--- config.mk ---
export PLATFORM = asap7
export DESIGN_NAME = instruction_fetch
export DESIGN_NICKNAME = d
export VERILOG_FILES = /design/src/rtl/instruction_fetch.sv
export SDC_FILE = /design/constraint.sdc
export NUM_CORES = 1
export LEC_CHECK = 0
export ABC_AREA = 1
export ABC_CLOCK_PERIOD_IN_PS = 350
export BUFFER_PORTS_ARGS = -buffer_cell BUFx2_ASAP7_75t_R
export CAP_MARGIN = 20
export CORE_MARGIN = 1
export CORE_UTILIZATION = 37
export CORNER = BC
export CTS_BUF_LIST = BUFx8_ASAP7_75t_R
export DETAILED_ROUTE_END_ITERATION = 8
export SYNTH_ARGS = -nofsm -noshare
export SYNTH_HDL_FRONTEND = slang
export SYNTH_SLANG_ARGS = --single-unit
--- constraint.sdc ---
# times in ps, capacitances in fF
create_clock -name clk -period 350 [get_ports clk]
set_clock_uncertainty 5 [all_clocks]
set_input_delay 17.5 -clock clk [delete_from_list [all_inputs] [get_ports clk]]
set_output_delay 17.5 -clock clk [all_outputs]
set_load 2 [all_outputs]
--- src/rtl/instruction_fetch.sv ---
// Instruction fetch/sequencer: owns the PC, fetches 8-bit opcodes over req/ack,
// holds them in the IR for the control unit and advances, jumps or halts on instDone.
module instruction_fetch #(
   parameter int                    ADDR_WIDTH = 8,
   parameter logic [ADDR_WIDTH-1:0] RESET_PC   = '0
) (
   input  logic                  clk,
   input  logic                  rst,
   output logic [ADDR_WIDTH-1:0] memAddr,
   output logic                  memReq,
   input  logic                  memAck,
   input  logic [7:0]            memData,
   output logic [7:0]            inst,
   output logic                  instValid,
   input  logic                  instDone,
   input  logic                  jump,
   input  logic [ADDR_WIDTH-1:0] jumpAddr,
   input  logic                  halt,
   output logic [ADDR_WIDTH-1:0] pc
);

   typedef enum logic [1:0] {FETCH, EXEC, HALTED} state_t;

   state_t                r_state;
   logic [ADDR_WIDTH-1:0] r_pc;
   logic [7:0]            r_ir;
   logic                  r_memReq;
   logic                  r_instValid;

   always_ff @(posedge clk) begin
      if (rst) begin
         r_state     <= FETCH;
         r_pc        <= RESET_PC;
         r_ir        <= 8'h00;
         r_memReq    <= 1'b0;
         r_instValid <= 1'b0;
      end else begin
         case (r_state)
            // An ack is taken even before memReq rises, so a late ack that
            // straddles a reset is accepted as the RESET_PC fetch.
            FETCH: begin
               if (memAck) begin
                  r_ir        <= memData;
                  r_instValid <= 1'b1;
                  r_memReq    <= 1'b0;
                  r_state     <= EXEC;
               end else begin
                  r_memReq    <= 1'b1;
               end
            end
            EXEC: begin
               if (instDone) begin
                  r_pc        <= jump ? jumpAddr : r_pc + ADDR_WIDTH'(1);
                  r_instValid <= 1'b0;
                  if (halt) begin
                     r_state  <= HALTED;
                     r_memReq <= 1'b0;
                  end else begin
                     r_state  <= FETCH;
                     r_memReq <= 1'b1;
                  end
               end
            end
            HALTED: begin
               r_memReq    <= 1'b0;
               r_instValid <= 1'b0;
            end
            default: begin
               r_state     <= FETCH;
               r_memReq    <= 1'b0;
               r_instValid <= 1'b0;
            end
         endcase
      end
   end

   assign memAddr   = r_pc;
   assign pc        = r_pc;
   assign memReq    = r_memReq;
   assign instValid = r_instValid;
   assign inst      = r_instValid ? r_ir : 8'h00;

endmodule

After elaboration in Yosys (flattened, before gate mapping)

Cells that the tools add are included.

Logic and storage cells: 29
Output and inout port bits: 26
Bits in registers: 20

Add/sub/neg operators: 1
Eq/ne operators: 4
Mux-type cells: 13
Bitwise logic cells: 1
Reduce and logical (&&, ||, !) cells: 5

Operator list:

| cell                  | number |
|---|---|
| $mux W8               | 2 |
| $add A8 B1 Y8 const B | 1 |
| $mux W2               | 3 |
| $pmux W2 S3           | 1 |
| $reduce_and A2 Y1     | 3 |
| $mux W1               | 5 |
| $ne A2 B2 Y1 const B  | 2 |
| $pmux W1 S2           | 2 |
| $reduce_and A3 Y1     | 1 |
| $eq A2 B1 Y1 const B  | 1 |
| $eq A2 B2 Y1 const B  | 1 |
| $logic_not A2 Y1      | 1 |
| $not A1 Y1            | 1 |

Longest topological paths before layout

Gate-level depths: netlist of run 1.

Depth after elaboration: 3
Depth in mapped cells: 6

Worst setup path before layout of run 1

Ideal clock, no wire load.

Path kind: flip-flop to flip-flop
Start: register r_state[1]
End: register r_ir[5]
Period minus slack after synthesis: 154.5 ps
Arrival time: 134.4 ps
Cell stages (with the launch flop): 6
Required time: 330.0 ps
Path slack: 195.5 ps
Path buffers: 1
Cells stage by stage: DFFHQNx1 AND3x2 INVx3 BUFx4f AOI21x1 OA21x2

Longest elaborated chain between the ends: 2

Ends and longest elaborated chain:

| what                        | line | RTL |
|---|---|---|
| from (decl)                 | 24   | `state_t r_state;` |
| from (signal assigned)      | 32   | `r_state <= FETCH;` |
| from (signal assigned)      | 46   | `r_state <= EXEC;` |
| from (signal assigned)      | 56   | `r_state <= HALTED;` |
| $logic_not A2 Y1            | 38   | `case (r_state)` |
| $reduce_and A2 Y1 (no line) | n/a  |  |
| to (signal assigned)        | 43   | `r_ir <= memData;` |
| to (decl)                   | 26   | `logic [7:0] r_ir;` |

No other way between the ends.
A chain may end at the register's enable or synchronous reset.

Worst setup path in the final report of run 1

Start: register r_instValid, in the netlist instValid
End: output inst[3]

Longest elaborated chain between the ends: 1

Ends and longest elaborated chain:

| what                   | line | RTL |
|---|---|---|
| from (decl)            | 28   | `logic r_instValid;` |
| from (signal assigned) | 36   | `r_instValid <= 1'b0;` |
| from (signal assigned) | 44   | `r_instValid <= 1'b1;` |
| from (signal assigned) | 54   | `r_instValid <= 1'b0;` |
| $mux W8                | 81   | `assign inst = r_instValid ? r_ir : 8'h00;` |
| to (decl)              | 13   | `output logic [7:0] inst,` |

No other way between the ends.

==> results of run 1 <==
-- report_power, final --
group	total [uW]	internal [uW]	switching (uW)	leakage, uW
Sequential	102	94.2	7.42	0.00325
Combinational	45.6	23.1	22.5	0.00875
Clock	71.0	40.4	30.6	0.000506
-- Yosys cell counts, types with 2 or more instances --
| cell type | count | area share |
|---|---|---|
| AND2x2_ASAP7_75t_R | 6 | 0.031 |
| BUFx2_ASAP7_75t_R | 11 | 0.047 |
| INVx1_ASAP7_75t_R | 13 | 0.033 |
| INVx2_ASAP7_75t_R | 4 | 0.014 |
| OAI21x1_ASAP7_75t_R | 8 | 0.055 |
| AOI21x1_ASAP7_75t_R | 14 | 0.096 |
| NOR2x1_ASAP7_75t_R | 15 | 0.077 |
| NAND2x1_ASAP7_75t_R | 12 | 0.062 |
| AO21x1_ASAP7_75t_R | 4 | 0.021 |
| AOI211x1_ASAP7_75t_R | 2 | 0.021 |
| OA21x2_ASAP7_75t_R | 16 | 0.096 |
| NOR3x1_ASAP7_75t_R | 2 | 0.019 |
| INVx3_ASAP7_75t_R | 2 | 0.0086 |
| DFFHQNx1_ASAP7_75t_R | 20 | 0.34 |
-- flip-flops by register name, summed over array words and instances (netlist names) --
name / flops
instValid: 1
memAddr: 8
memReq: 1
r_ir: 8
r_state: 2
-- critical path, stage by stage (launching register included) --
cell and delay [ps]:
DFFHQNx1_ASAP7_75t_R 66, NOR2x1_ASAP7_75t_R 17, BUFx2_ASAP7_75t_R 19
-- how the worst max path moves through the flow --
| stage | to | start | cells after the start | slack (ps) |
|---|---|---|---|---|
| after floorplan | r_ir[5]$_SDFFE_PP0P_ | r_state[1]$_SDFFE_PP0P_ | 5 | 196 |
| after global placement | memAddr[5]$_SDFFE_PP0P_ | memAddr[1]$_SDFFE_PP0P_ | 6 | 200 |
| after detailed placement | memAddr[5]$_SDFFE_PP0P_ | memAddr[1]$_SDFFE_PP0P_ | 6 | 197 |
| final | inst[3] | instValid$_SDFFE_PP0P_ | 2 | 189 |
| after global routing | inst[5] | instValid$_SDFFE_PP0P_ | 2 | 183 |
| after CTS | inst[5] | instValid$_SDFFE_PP0P_ | 2 | 188 |
-- cell families (layout without fill, tap and decap cells) --
logic type             Yosys count  count (layout)  synth area share
AND/OR/NAND/NOR                 39              39             0.221
buffers and inverters           33              81             0.123
AO/OA/AOI/OAI                   47              47             0.314
flip-flops                      20              20             0.342
-- stage by stage --
step | setup slack [ps] | std cells
2_1_floorplan | 196 | 139
3_3_place_gp | 200 | 220
3_5_place_dp | 197 | 220
4_1_cts | 188 | 235
5_1_grt | 183 | 235
6_report | 189 | 235
-- cell type report --
type,count,area [sq um],share of cell area
clock buffer,3,0.525,0.0237
tap,48,1.40,0.0633
clock inverter,1,0.0729,0.00330
multi-input combinational,86,9.11,0.412
timing repair buffer,58,4.23,0.191
sequential,20,5.83,0.264
inverter,19,0.948,0.0428
-- what timing repair did --
item,CTS,global route
hold buffers,11,0
endpoints found under the setup margin,0,0
endpoints found under the hold margin,11,0
setup buffers,0,0
-- cell usage in the layout, fill, tap and decap left out, types with 3 or more instances in the layout --
cell type | synthesis | final
AND2x2_ASAP7_75t_R | 6 | 6
OAI21x1_ASAP7_75t_R | 8 | 8
AO21x1_ASAP7_75t_R | 4 | 4
OA21x2_ASAP7_75t_R | 16 | 16
BUFx2_ASAP7_75t_R | 11 | 58
NOR2x1_ASAP7_75t_R | 15 | 15
INVx3_ASAP7_75t_R | 2 | 3
NAND2x1_ASAP7_75t_R | 12 | 12
DFFHQNx1_ASAP7_75t_R | 20 | 20
INVx1_ASAP7_75t_R | 13 | 13
AOI21x1_ASAP7_75t_R | 14 | 14
BUFx8_ASAP7_75t_R | 0 | 3
INVx2_ASAP7_75t_R | 4 | 4
-- routing by layer --
| metal | global-route usage | vias up | share of wire |
|---|---|---|---|
| M6 | 0 | 0 | 0 |
| M5 | 0.0286 | 0 | 0.068 |
| M4 | 0.0354 | 26 | 0.10 |
| M7 | 0 | - | 0 |
| M2 | 0.114 | 616 | 0.39 |
| M3 | 0.102 | 59 | 0.43 |
| M1 | - | 538 | - |
==> run summary, run 1 <==
In this run, synthesis produced a sequential element count of 20. The run gives 0.342 as the sequential cell area fraction in the yosys report. The number of I/O port buffers is 47. The floorplan step set the die height to 8.79 um. The power density normalized to cell area is 9870 mW/mm^2, and the maximum vdd ir drop is 2080 uV.

The total overflow left after global routing is 0. Overall global routing resource usage: 0.0567. Setup repair after global routing left no endpoint under its margin. The first routing iteration left 11 violations. Synthesis instantiated 24 different standard cells from the library. STA classifies the critical path endpoint as an output pin. The placeable core region was 43.7 sq um. Clock-pin slew was measured on the worst setup and hold paths at 13 ps.

The run gives 0 as the number of remaining DRC errors. The fraction of final layout cells with drive strength greater than 1 is 0.497. In this run the worst hold path is classified as in -> reg. For the pin with the worst max-slew slack, the measured transition is 70.9 ps. Critical setup path kind: reg -> out. STA classifies the critical path startpoint as a register. TritonCTS built the clock tree. Summed over all layers, the routed wires come to 336 um.

The clock period could shrink to 161 ps. The pre-antenna-repair detailed-routing pass consisted of 2 iterations. At the later pin of the worst-skew pair, clock insertion delay measures 35 ps.

The number of sinks driven by the clock tree is 20, and the net total in the final layout is 210. The final weighted congestion in routability-driven placement is 0.530. The startpoint identified for the worst hold timing path is instDone. From left edge to right edge, the die measures 8.79 um.

The share of the cycle needed by the critical path after routing is 0.461. The fraction of registers with async set or reset after synthesis was 0; the wire length of the first global-routing pass was 557 um. The reg-to-reg endpoint was memAddr[4]$_SDFFE_PP0P_.

Derived from the worst setup path, the maximum achievable clock frequency is 6190 MHz. Data on the critical path arrives at its endpoint at 139 ps. The tools report the startpoint of the lowest-slack register-to-register path as memAddr[1]$_SDFFE_PP0P_. The initial core utilization is 0.390, and the HPWL after detailed placement is 267 um. Max-cap violations in this run came to 0. Counting instances, the worst hold path has a depth of 3. In the routed layout, each cell is associated on average with a via count of 5.27.

After detailed routing, the average wire length per cell comes to 1.43 um. Among all flip-flop cells after synthesis, the most frequent one is DFFHQNx1_ASAP7_75t_R. In the final routing, the length of wire on M2 measures 132 um. Filler cell count: 253. The completed layout was analyzed and its total power is 218 uW. The flow ran to the end, and the final reports show no timing, DRC or antenna violations. The run gives 77.2 sq um as the total die area.

No sink is reached through more buffers than the 2 on the longest clock path. When the netlist entered floorplanning its net count stood at 161. The placed instances occupy a cell area of 20.7 sq um. Setup violations remaining at the end of the flow were counted as 0.

The final route contains 1239 vias. The logs give 1 for the number of synthesis warnings and 0.506 for the share of the core filled with cells. Entering global routing, the biggest net connects 17 pins. The worst hold slack across all endpoints is 1.12 ps. The detailed-routed wire length on M3 is 144 um. After routing the design area is 22.1 sq um. For the final hold violation count, the log shows 0. Relative to the synthesized area, the layout overhead comes to 29.8%.

The number of gates resized after CTS was 0. Number of top-level pins: 48. Clock tree synthesis inserted a total of 3 buffers. A synthesized cell averages 0.123 sq um. In this run the cell area of the synthesized design comes to 17.0 sq um. Wire segments on M4 add up to 35 um in the final route.

The root buffer selected by CTS was BUFx8_ASAP7_75t_R. For the minimum setup slack among reg-to-reg paths, the log shows 199 ps. For the worst setup path, the data required time is 328 ps. The run gives 0 as the max-slew violation count.

The worst register-to-register path has a depth of 6. The number of standard cells after synthesis was 139; the antenna violation net count after detailed routing was 0. The largest fanout on the critical path was 9. The number of levels in the clock H-tree was 1; the summed negative setup slack over all endpoints was 0 ps. The via count of the first global-routing pass was 1303. The end of the worst hold path was memAddr[7]$_SDFFE_PP0P_. Row generation in the floorplan step produced 24 rows. The number of antenna diodes in the final layout is 0. The logs give 0.778 for the relative max-transition margin and 0.0125 uW for the leakage dissipation.
Power figures use the tool's default switching activity.
==> run 2, diff against run 1 <==
--- a/config.mk
+++ b/config.mk
@@ -6,7 +6,7 @@
 export NUM_CORES = 1
 export LEC_CHECK = 0
 export ABC_AREA = 1
-export ABC_CLOCK_PERIOD_IN_PS = 350
+export ABC_CLOCK_PERIOD_IN_PS = 150
 export BUFFER_PORTS_ARGS = -buffer_cell BUFx2_ASAP7_75t_R
 export CAP_MARGIN = 20
 export CORE_MARGIN = 1
==> constraint.sdc (replaced) <==
# times in ps, capacitances in fF
create_clock -name clk -period 150 [get_ports clk]
set_clock_uncertainty 5 [all_clocks]
set_input_delay 7.5 -clock clk [delete_from_list [all_inputs] [get_ports clk]]
set_output_delay 7.5 -clock clk [all_outputs]
set_load 2 [all_outputs]
==> run 2 against run 1 <==
Critical path depth up 4. Wire length is 11% higher. Register-to-register slack worse by 190 ps. Via count grew 16%. Setup slack got worse by 180 ps. Power up 150%. First-iteration DRC count grew to 2.6 times the previous value. Sequential share of layout area fell by 2.9 points. Sequential power rose by 130%. Largest cell class unchanged.
==> run summary, run 2 (synthesis gave the netlist of run 1 again) <==
The run finished with clean final reports. The worst path needs 145 ps of the cycle, external delays included. In this run the worst setup path begins at memAddr[0]$_SDFFE_PP0P_. The tools report the initial core utilization as 0.390. The maximum clock rate came out at 6890 MHz.

After clock tree synthesis, the clock-pin slew on the worst setup and hold paths is 13 ps. The share of the cycle needed by the critical path after routing is 0.967, and the insertion delay to the later sink of the worst-skew pair is 34 ps. The number of levels in the clock H-tree is 1, and the number of I/O port buffers is 47.

In this run the power density over the cells is 21600 mW/mm^2. The total area of multi-input combinational cells was 9.32 sq um; the violation count after the first detailed-route iteration was 29. The path with the worst hold slack has its endpoint at memAddr[3]$_SDFFE_PP0P_. After detailed routing, the number of remaining DRC violations is 0. Leaving out fill and tap cells, the most frequent cell in the layout is BUFx2_ASAP7_75t_R. Registers take 5.85 sq um. Transition at the pin with the smallest max-transition slack: 43.6 ps.

In this run the horizontal extent of the chip is 8.79 um. Across all hold checks on the routed design, the worst slack comes to 0.880 ps. The run gives 0 as the max-slew violation count.

The tools report the minimum setup slack among reg-to-reg paths as 5 ps. The tools report the final setup violation count as 0. From synthesis to final layout, the design area changed by 45.9%. The critical path in this run is classified as reg -> reg. TritonCTS created 3 clock buffers. The worst register-to-register path has a depth of 6.

Setup repair after global routing left no endpoint under its margin. In this run the standard cell core region covers 43.7 sq um. The HPWL after detailed placement was 274 um.

Clock tree synthesis found a total of 20 sinks. The count of nets left with antenna violations once routing finished came out at 0. The startpoint of the most critical hold path is jumpAddr[3]. The tools report the root buffer selected by CTS as BUFx8_ASAP7_75t_R. The number of max-cap violations is 0. The net count of the finished layout is 244. TritonCTS built the clock tree. For the overall global routing resource usage, the log shows 0.0617. The worst min-delay path category is in -> reg. Reg-to-reg endpoint: memAddr[5]$_SDFFE_PP0P_. The floorplan has 24 rows. The number of antenna diodes in the final layout is 0. For the wire length of the first global-routing pass, the log shows 615 um. In the layout the commonest cells are BUFx2_ASAP7_75t_R (83), DFFHQNx1_ASAP7_75t_R (19), OA21x2_ASAP7_75t_R (16). For this design the static power due to leakage is 0.0147 uW.

The average detailed-routed wire length per instance was 1.39 um. The design draws 537 uW. Sort of element at the start of the critical path: a register. Across all setup checks in the final design, the least slack found is 4.89 ps.

STA puts the critical path data required time at 177 ps. The tools report the maximum vdd ir drop as 5260 uV. The final weighted congestion in routability-driven placement is 0.509, and the number of optimization iterations in the first detailed-route pass is 4. After detailed routing, the total wire length is 374 um. For the final routed database, the setup TNS stands at 0 ps. The fraction of final layout cells with drive strength greater than 1 works out to 0.579. Entering global routing, the biggest net connects 17 pins. The share of the core filled with cells was 0.569. STA classifies the critical path endpoint as a register.

The longest clock path from root to sink contains 2 buffers. For the worst setup path, the data arrival time is 172 ps. The routed layout has 1436 vias. The filler cell count was 248. The post-detailed-route via-to-cell ratio came out at 5.34. Along the worst path, the maximum fanout reaches 4.

Summed over all layers, the global routing overflow is 0. The worst hold path passes through 4 cells. The die height works out to 8.79 um.

The die covers 77.2 sq um. 48 I/O pins were placed. For the relative max-transition margin, the log shows 0.864. The worst setup slack after placement is 2.28 ps.

Final hold violation count: 0. The via count of the first global-routing pass is 1488. Startpoint of the lowest-slack register-to-register path: memAddr[0]$_SDFFE_PP0P_.
==> run 2: changes by cell type in the layout (fill, tap and decap cells not counted), sizes merged <==
| cell | change |
|---|---|
| AND3 | +1 |
| BUF | +33 |
==> run 2: worst max-delay path by stage <==
| stage | end | slack (ps) | cells past startpoint |
|---|---|---|---|
| after CTS | r_ir[5]$_SDFFE_PP0P_ | 4 | 5 |
| after global routing | r_ir[3]$_SDFFE_PP0P_ | 0.3 | 5 |
| after floorplan | r_ir[5]$_SDFFE_PP0P_ | 3 | 5 |
| final | memAddr[5]$_SDFFE_PP0P_ | 5 | 6 |
| after detailed placement | memAddr[5]$_SDFFE_PP0P_ | 2 | 6 |
| after global placement | memAddr[0]$_SDFFE_PP0P_ | 5 | 4 |
==> run 2: area by class of cell <==
class / instances / area share
Multi-Input combinational cell: 87 / 0.375
Timing Repair Buffer: 91 / 0.271
Sequential cell: 20 / 0.235
Tap cell: 48 / 0.0563
Inverter: 19 / 0.0387
Clock buffer: 3 / 0.0211
Clock inverter: 1 / 0.00293
==> run 2: what timing repair did <==
item                                    CTS  global route
hold buffers                             36             0
resized for setup                         0             1
endpoints found under the setup margin    0             9
setup buffers                             0             2
endpoints found under the hold margin    17             0
==> run 2: critical path, stage by stage, from the launching register on <==
cell and delay [ps]:
DFFHQNx1_ASAP7_75t_R 48, NOR2x1_ASAP7_75t_R 16, NAND2x1_ASAP7_75t_R 17, NOR2x1_ASAP7_75t_R 15
AOI21x1_ASAP7_75t_R 14, OA21x2_ASAP7_75t_R 19, NOR2x1_ASAP7_75t_R 8
==> run 2: metal layers <==
layer / up-vias / track usage / routed length, um
M1: 608 / - / -
M2: 731 / 0.108 / 130
M3: 71 / 0.134 / 188
M4: 26 / 0.0349 / 35
M5: 0 / 0.0219 / 18
M6: 0 / 0 / 0
M7: - / 0 / 0
==> run 2: per-stage QoR <==
step | instances | instance area [sq um]
floorplan | 139 | 17.2
global placement | 226 | 21.4
detailed placement | 226 | 21.4
CTS | 266 | 24.6
global route | 269 | 24.9
finish | 269 | 24.9
==> run 2: power breakdown <==
group / total [uW] / leakage (uW) / internal, uW / switching [uW]
Clock: 168 / 0.000506 / 94.3 / 73.6
Combinational: 135 / 0.0109 / 72.6 / 62.8
Sequential: 234 / 0.00329 / 220 / 13.8
Total: 537 / 0.0147 / 387 / 150
==> run 3, diff against run 2 <==
--- a/config.mk
+++ b/config.mk
@@ -5,15 +5,14 @@
 export SDC_FILE = /design/constraint.sdc
 export NUM_CORES = 1
 export LEC_CHECK = 0
-export ABC_AREA = 1
 export ABC_CLOCK_PERIOD_IN_PS = 150
-export BUFFER_PORTS_ARGS = -buffer_cell BUFx2_ASAP7_75t_R
 export CAP_MARGIN = 20
 export CORE_MARGIN = 1
 export CORE_UTILIZATION = 37
 export CORNER = BC
 export CTS_BUF_LIST = BUFx8_ASAP7_75t_R
 export DETAILED_ROUTE_END_ITERATION = 8
+export DONT_BUFFER_PORTS = 1
 export SYNTH_ARGS = -nofsm -noshare
 export SYNTH_HDL_FRONTEND = slang
 export SYNTH_SLANG_ARGS = --single-unit
==> run 3 against run 2 <==
The flow now finishes with violations (setup timing). Utilization is 2.6 points lower. Count of clock-buffer cells in the layout stayed put. Non-clock buffer count is 32 lower. Worst hold slack worse by 0.41 ps. Sequential power is 2% lower. Sequential share of layout area is 3.6 points higher. Register-to-register slack worse by 12 ps. Cell area is 13% lower. Final cell count is 16% lower. Highest routed layer unchanged.
==> run summary, run 3 <==
The run finished, with violations left. The final reports fail on setup timing. The first routing iteration left 31 violations. Net total in the final layout: 202.

Entering global routing, the biggest net connects 19 pins. For this run, design rule violations remaining after detail routing come to 0. Cell with the largest stage delay on the worst path: DFFHQNx1_ASAP7_75t_R. The worst min-delay path category was in -> reg. Portion of total power attributed to combinational logic: 0.219.

The post-detailed-route via-to-cell ratio was 5.80. The average detailed-routed wire length per instance came out at 1.62 um. Global routing finished with a remaining overflow of 0. Compared with the post-synthesis result, the final layout area differs by 39.1%. The total number of placement rows was 23; the total nets after synthesis was 151.

Together, buffers and inverters on the worst path number 0. Leakage dissipation: 0.0144 uW. Most instantiated library cell after synthesis: DFFHQNx1_ASAP7_75t_R. The run gives 0.542 as the share of the core filled with cells. 48 I/O pins were placed.

The sequential cell area fraction in the yosys report was 0.375. For this run, the top clock speed supported by timing is 6360 MHz. The kind of cell with the highest combined delay on the critical path was simple AND/OR/NAND/NOR gates. The delay of the slowest cell on the worst path came out at 39 ps. The TritonCTS buffer count was 3; the share of the cycle needed by the critical path after routing was 1.05. The placeable core region is 39.9 sq um, and the share of total power in the clock network is 0.324.

At the end of routability-driven placement, the weighted congestion stood at 0.515. The run gives 20 as the number of sinks driven by the clock tree. Data arrival at the endpoint of the critical path: 184 ps. The tools report the filler cell count as 195. The mapped netlist covers 15.6 sq um.

The average instance area after synthesis works out to 0.121 sq um. The worst setup path is captured at a register. The critical setup path kind was reg -> reg. Before CTS, the worst setup slack after placement is -12.3 ps.

The number of distinct library cells after synthesis was 22; the max-slew violation count was 0. The logs give 0.457 for the power share of the sequential group and 1 for the number of levels in the clock H-tree. Once detail routing completed, the nets flagged for antenna violations numbered 0. Subtracting the final worst setup slack from the clock period gives 157 ps. The overall global routing resource usage is 0.0644, and the insertion delay to the later sink of the worst-skew pair is 34 ps. The number of synthesis warnings was 1.

The initial core utilization is 0.390. The proportion of total power due to net switching is 0.261, and the number of optimization iterations in the first detailed-route pass is 4. TritonCTS built the clock tree.

Setup repair after global routing could not meet its margin everywhere. The final layout contains routed wiring with a total length of 365 um. Across the run, the number of max-cap violations was 0. Via count of the routed design: 1305. The logs give 0 for the number of antenna repair diodes and 576 um for the wire length of the first global-routing pass. Fraction of final layout cells with drive strength greater than 1: 0.564. The tools report the start point of the critical path as memAddr[0]$_SDFFE_PP0P_. The final hold violation count was 0; the total area of multi-input combinational cells was 8.38 sq um. In this run the worst path has a maximum fanout of 4.

Clock-pin slew was measured on the worst setup and hold paths at 12 ps. The transition at the pin with the smallest max-transition slack is 79.9 ps, and the fraction of registers with async set or reset after synthesis is 0. The design draws 503 uW. The tools report the root buffer selected by CTS as BUFx8_ASAP7_75t_R.

The predominant post-synthesis flop cell is DFFHQNx1_ASAP7_75t_R. The run gives 2 as the maximum buffer depth of the clock tree. Startpoint of the lowest-slack register-to-register path: memAddr[0]$_SDFFE_PP0P_. Relative max-transition margin: 0.750. The die height is 8.48 um. The internal power consumption came out at 372 uW.

In this run the power spent charging and discharging nets is 132 uW. The top cell type's share of synthesized area came out at 0.375. The critical path goes through OR4x2, OR3x1, OR4x1, OA211x2.

STA puts the critical path data required time at 177 ps. Adding up every negative setup slack in the final design gives -16.2 ps. The logs give 72.0 sq um for the total die area and 1311 for the via count of the first global-routing pass. The worst setup margin came out at -7.29 ps. In this run the tool buffered the top-level ports with 0 buffer cells. By area the synthesized netlist is led by DFFHQNx1_ASAP7_75t_R (37%), OA211x2_ASAP7_75t_R (10%), NAND2x1_ASAP7_75t_R (6.2%). Synthesis produced a netlist whose cell count is 129. Setup violations remaining at the end of the flow were counted as 3.

The worst setup path is launched from a register. Across the VDD grid, the largest voltage drop is 7540 uV. The area used by sequential logic in the layout was 5.86 sq um. HPWL after detailed placement: 254 um. The synthesized design spends more area on one cell type than any other, namely DFFHQNx1_ASAP7_75t_R. The library cells used most frequently in the layout, excluding fill and tap cells, are BUFx2_ASAP7_75t_R (37), BUFx3_ASAP7_75t_R (20), DFFHQNx1_ASAP7_75t_R (18). The most common library cell in the layout ignoring fill and taps is BUFx2_ASAP7_75t_R.

Measured along the x axis, the die boundary spans 8.48 um. The flop and latch count out of synthesis is 20. The commonest cells after synthesis are DFFHQNx1_ASAP7_75t_R (20), INVx1_ASAP7_75t_R (16), OA211x2_ASAP7_75t_R (14). The startpoint of the most critical hold path is memData[6].

The power density normalized to cell area came out at 23300 mW/mm^2.
-- run 3: what timing repair did --
item | CTS | global route
cloned | 0 | 0
hold endpoints to repair | 19 | 1
setup buffers | 1 | 2
hold buffers | 36 | 1
endpoints found under the setup margin | 1 | 5
pin swaps | 4 | 4
resized for setup | 1 | 2
-- run 3: power by group through the flow --
| stage | Combinational [uW] | Sequential (uW) | Clock [uW] |
|---|---|---|---|
| after global placement | 82.4 | 236 | 0 |
| after detailed placement | 83.1 | 236 | 0 |
| after floorplan | 72.4 | 236 | 0 |
| after global routing | 115 | 230 | 171 |
| final | 110 | 230 | 163 |
| after CTS | 107 | 230 | 166 |
-- run 3: worst register-to-register path, stage delays in order, from the launching register on --
cell and delay, ps:
DFFHQNx1_ASAP7_75t_R 39, OR4x2_ASAP7_75t_R 37, OR3x1_ASAP7_75t_R 24, OR4x1_ASAP7_75t_R 23, OA211x2_ASAP7_75t_R 27
-- run 3: routing by layer --
metal	part of all wire	track usage	wire length (um)
M4	0.11	0.0328	40
M5	0.038	0.0194	14
M3	0.49	0.136	178
M7	0	0	0
M6	0	0	0
M2	0.36	0.125	132
-- run 3: path summary, 6_finish.rpt --
kind                                                 to  cells past startpoint  slack (ps)
worst max-delay path            memAddr[7]$_SDFFE_PP0P_                      4          -7
worst max register to register  memAddr[7]$_SDFFE_PP0P_                      4          -7
worst min-delay path               r_ir[6]$_SDFFE_PP0P_                      3         0.5
worst min register to register      memReq$_SDFFE_PP0P_                      2          43
-- run 3: final cells by class --
cell class / instances / area share
Tap cell: 46 / 0.0620
Timing Repair Buffer: 59 / 0.219
Sequential cell: 20 / 0.271
Multi-Input combinational cell: 80 / 0.387
Clock inverter: 1 / 0.00337
Clock buffer: 3 / 0.0243
Inverter: 16 / 0.0330
-- run 3: through the flow --
step / hold WS, ps / cells / cell area (sq um)
floorplan: -2.77 / 129 / 15.8
global placement: -2.30 / 181 / 17.8
detailed placement: -2.03 / 181 / 17.8
CTS: 0.0734 / 222 / 21.2
global route: 0.283 / 225 / 21.6
finish: 0.467 / 225 / 21.6
-- run 3: cells by family (layout without fill, tap and decap cells) --
family | Yosys count | count (layout) | synth area share
compound gates | 38 | 38 | 0.268
simple gates | 42 | 42 | 0.251
flops | 20 | 20 | 0.375
buf+inv | 29 | 79 | 0.106
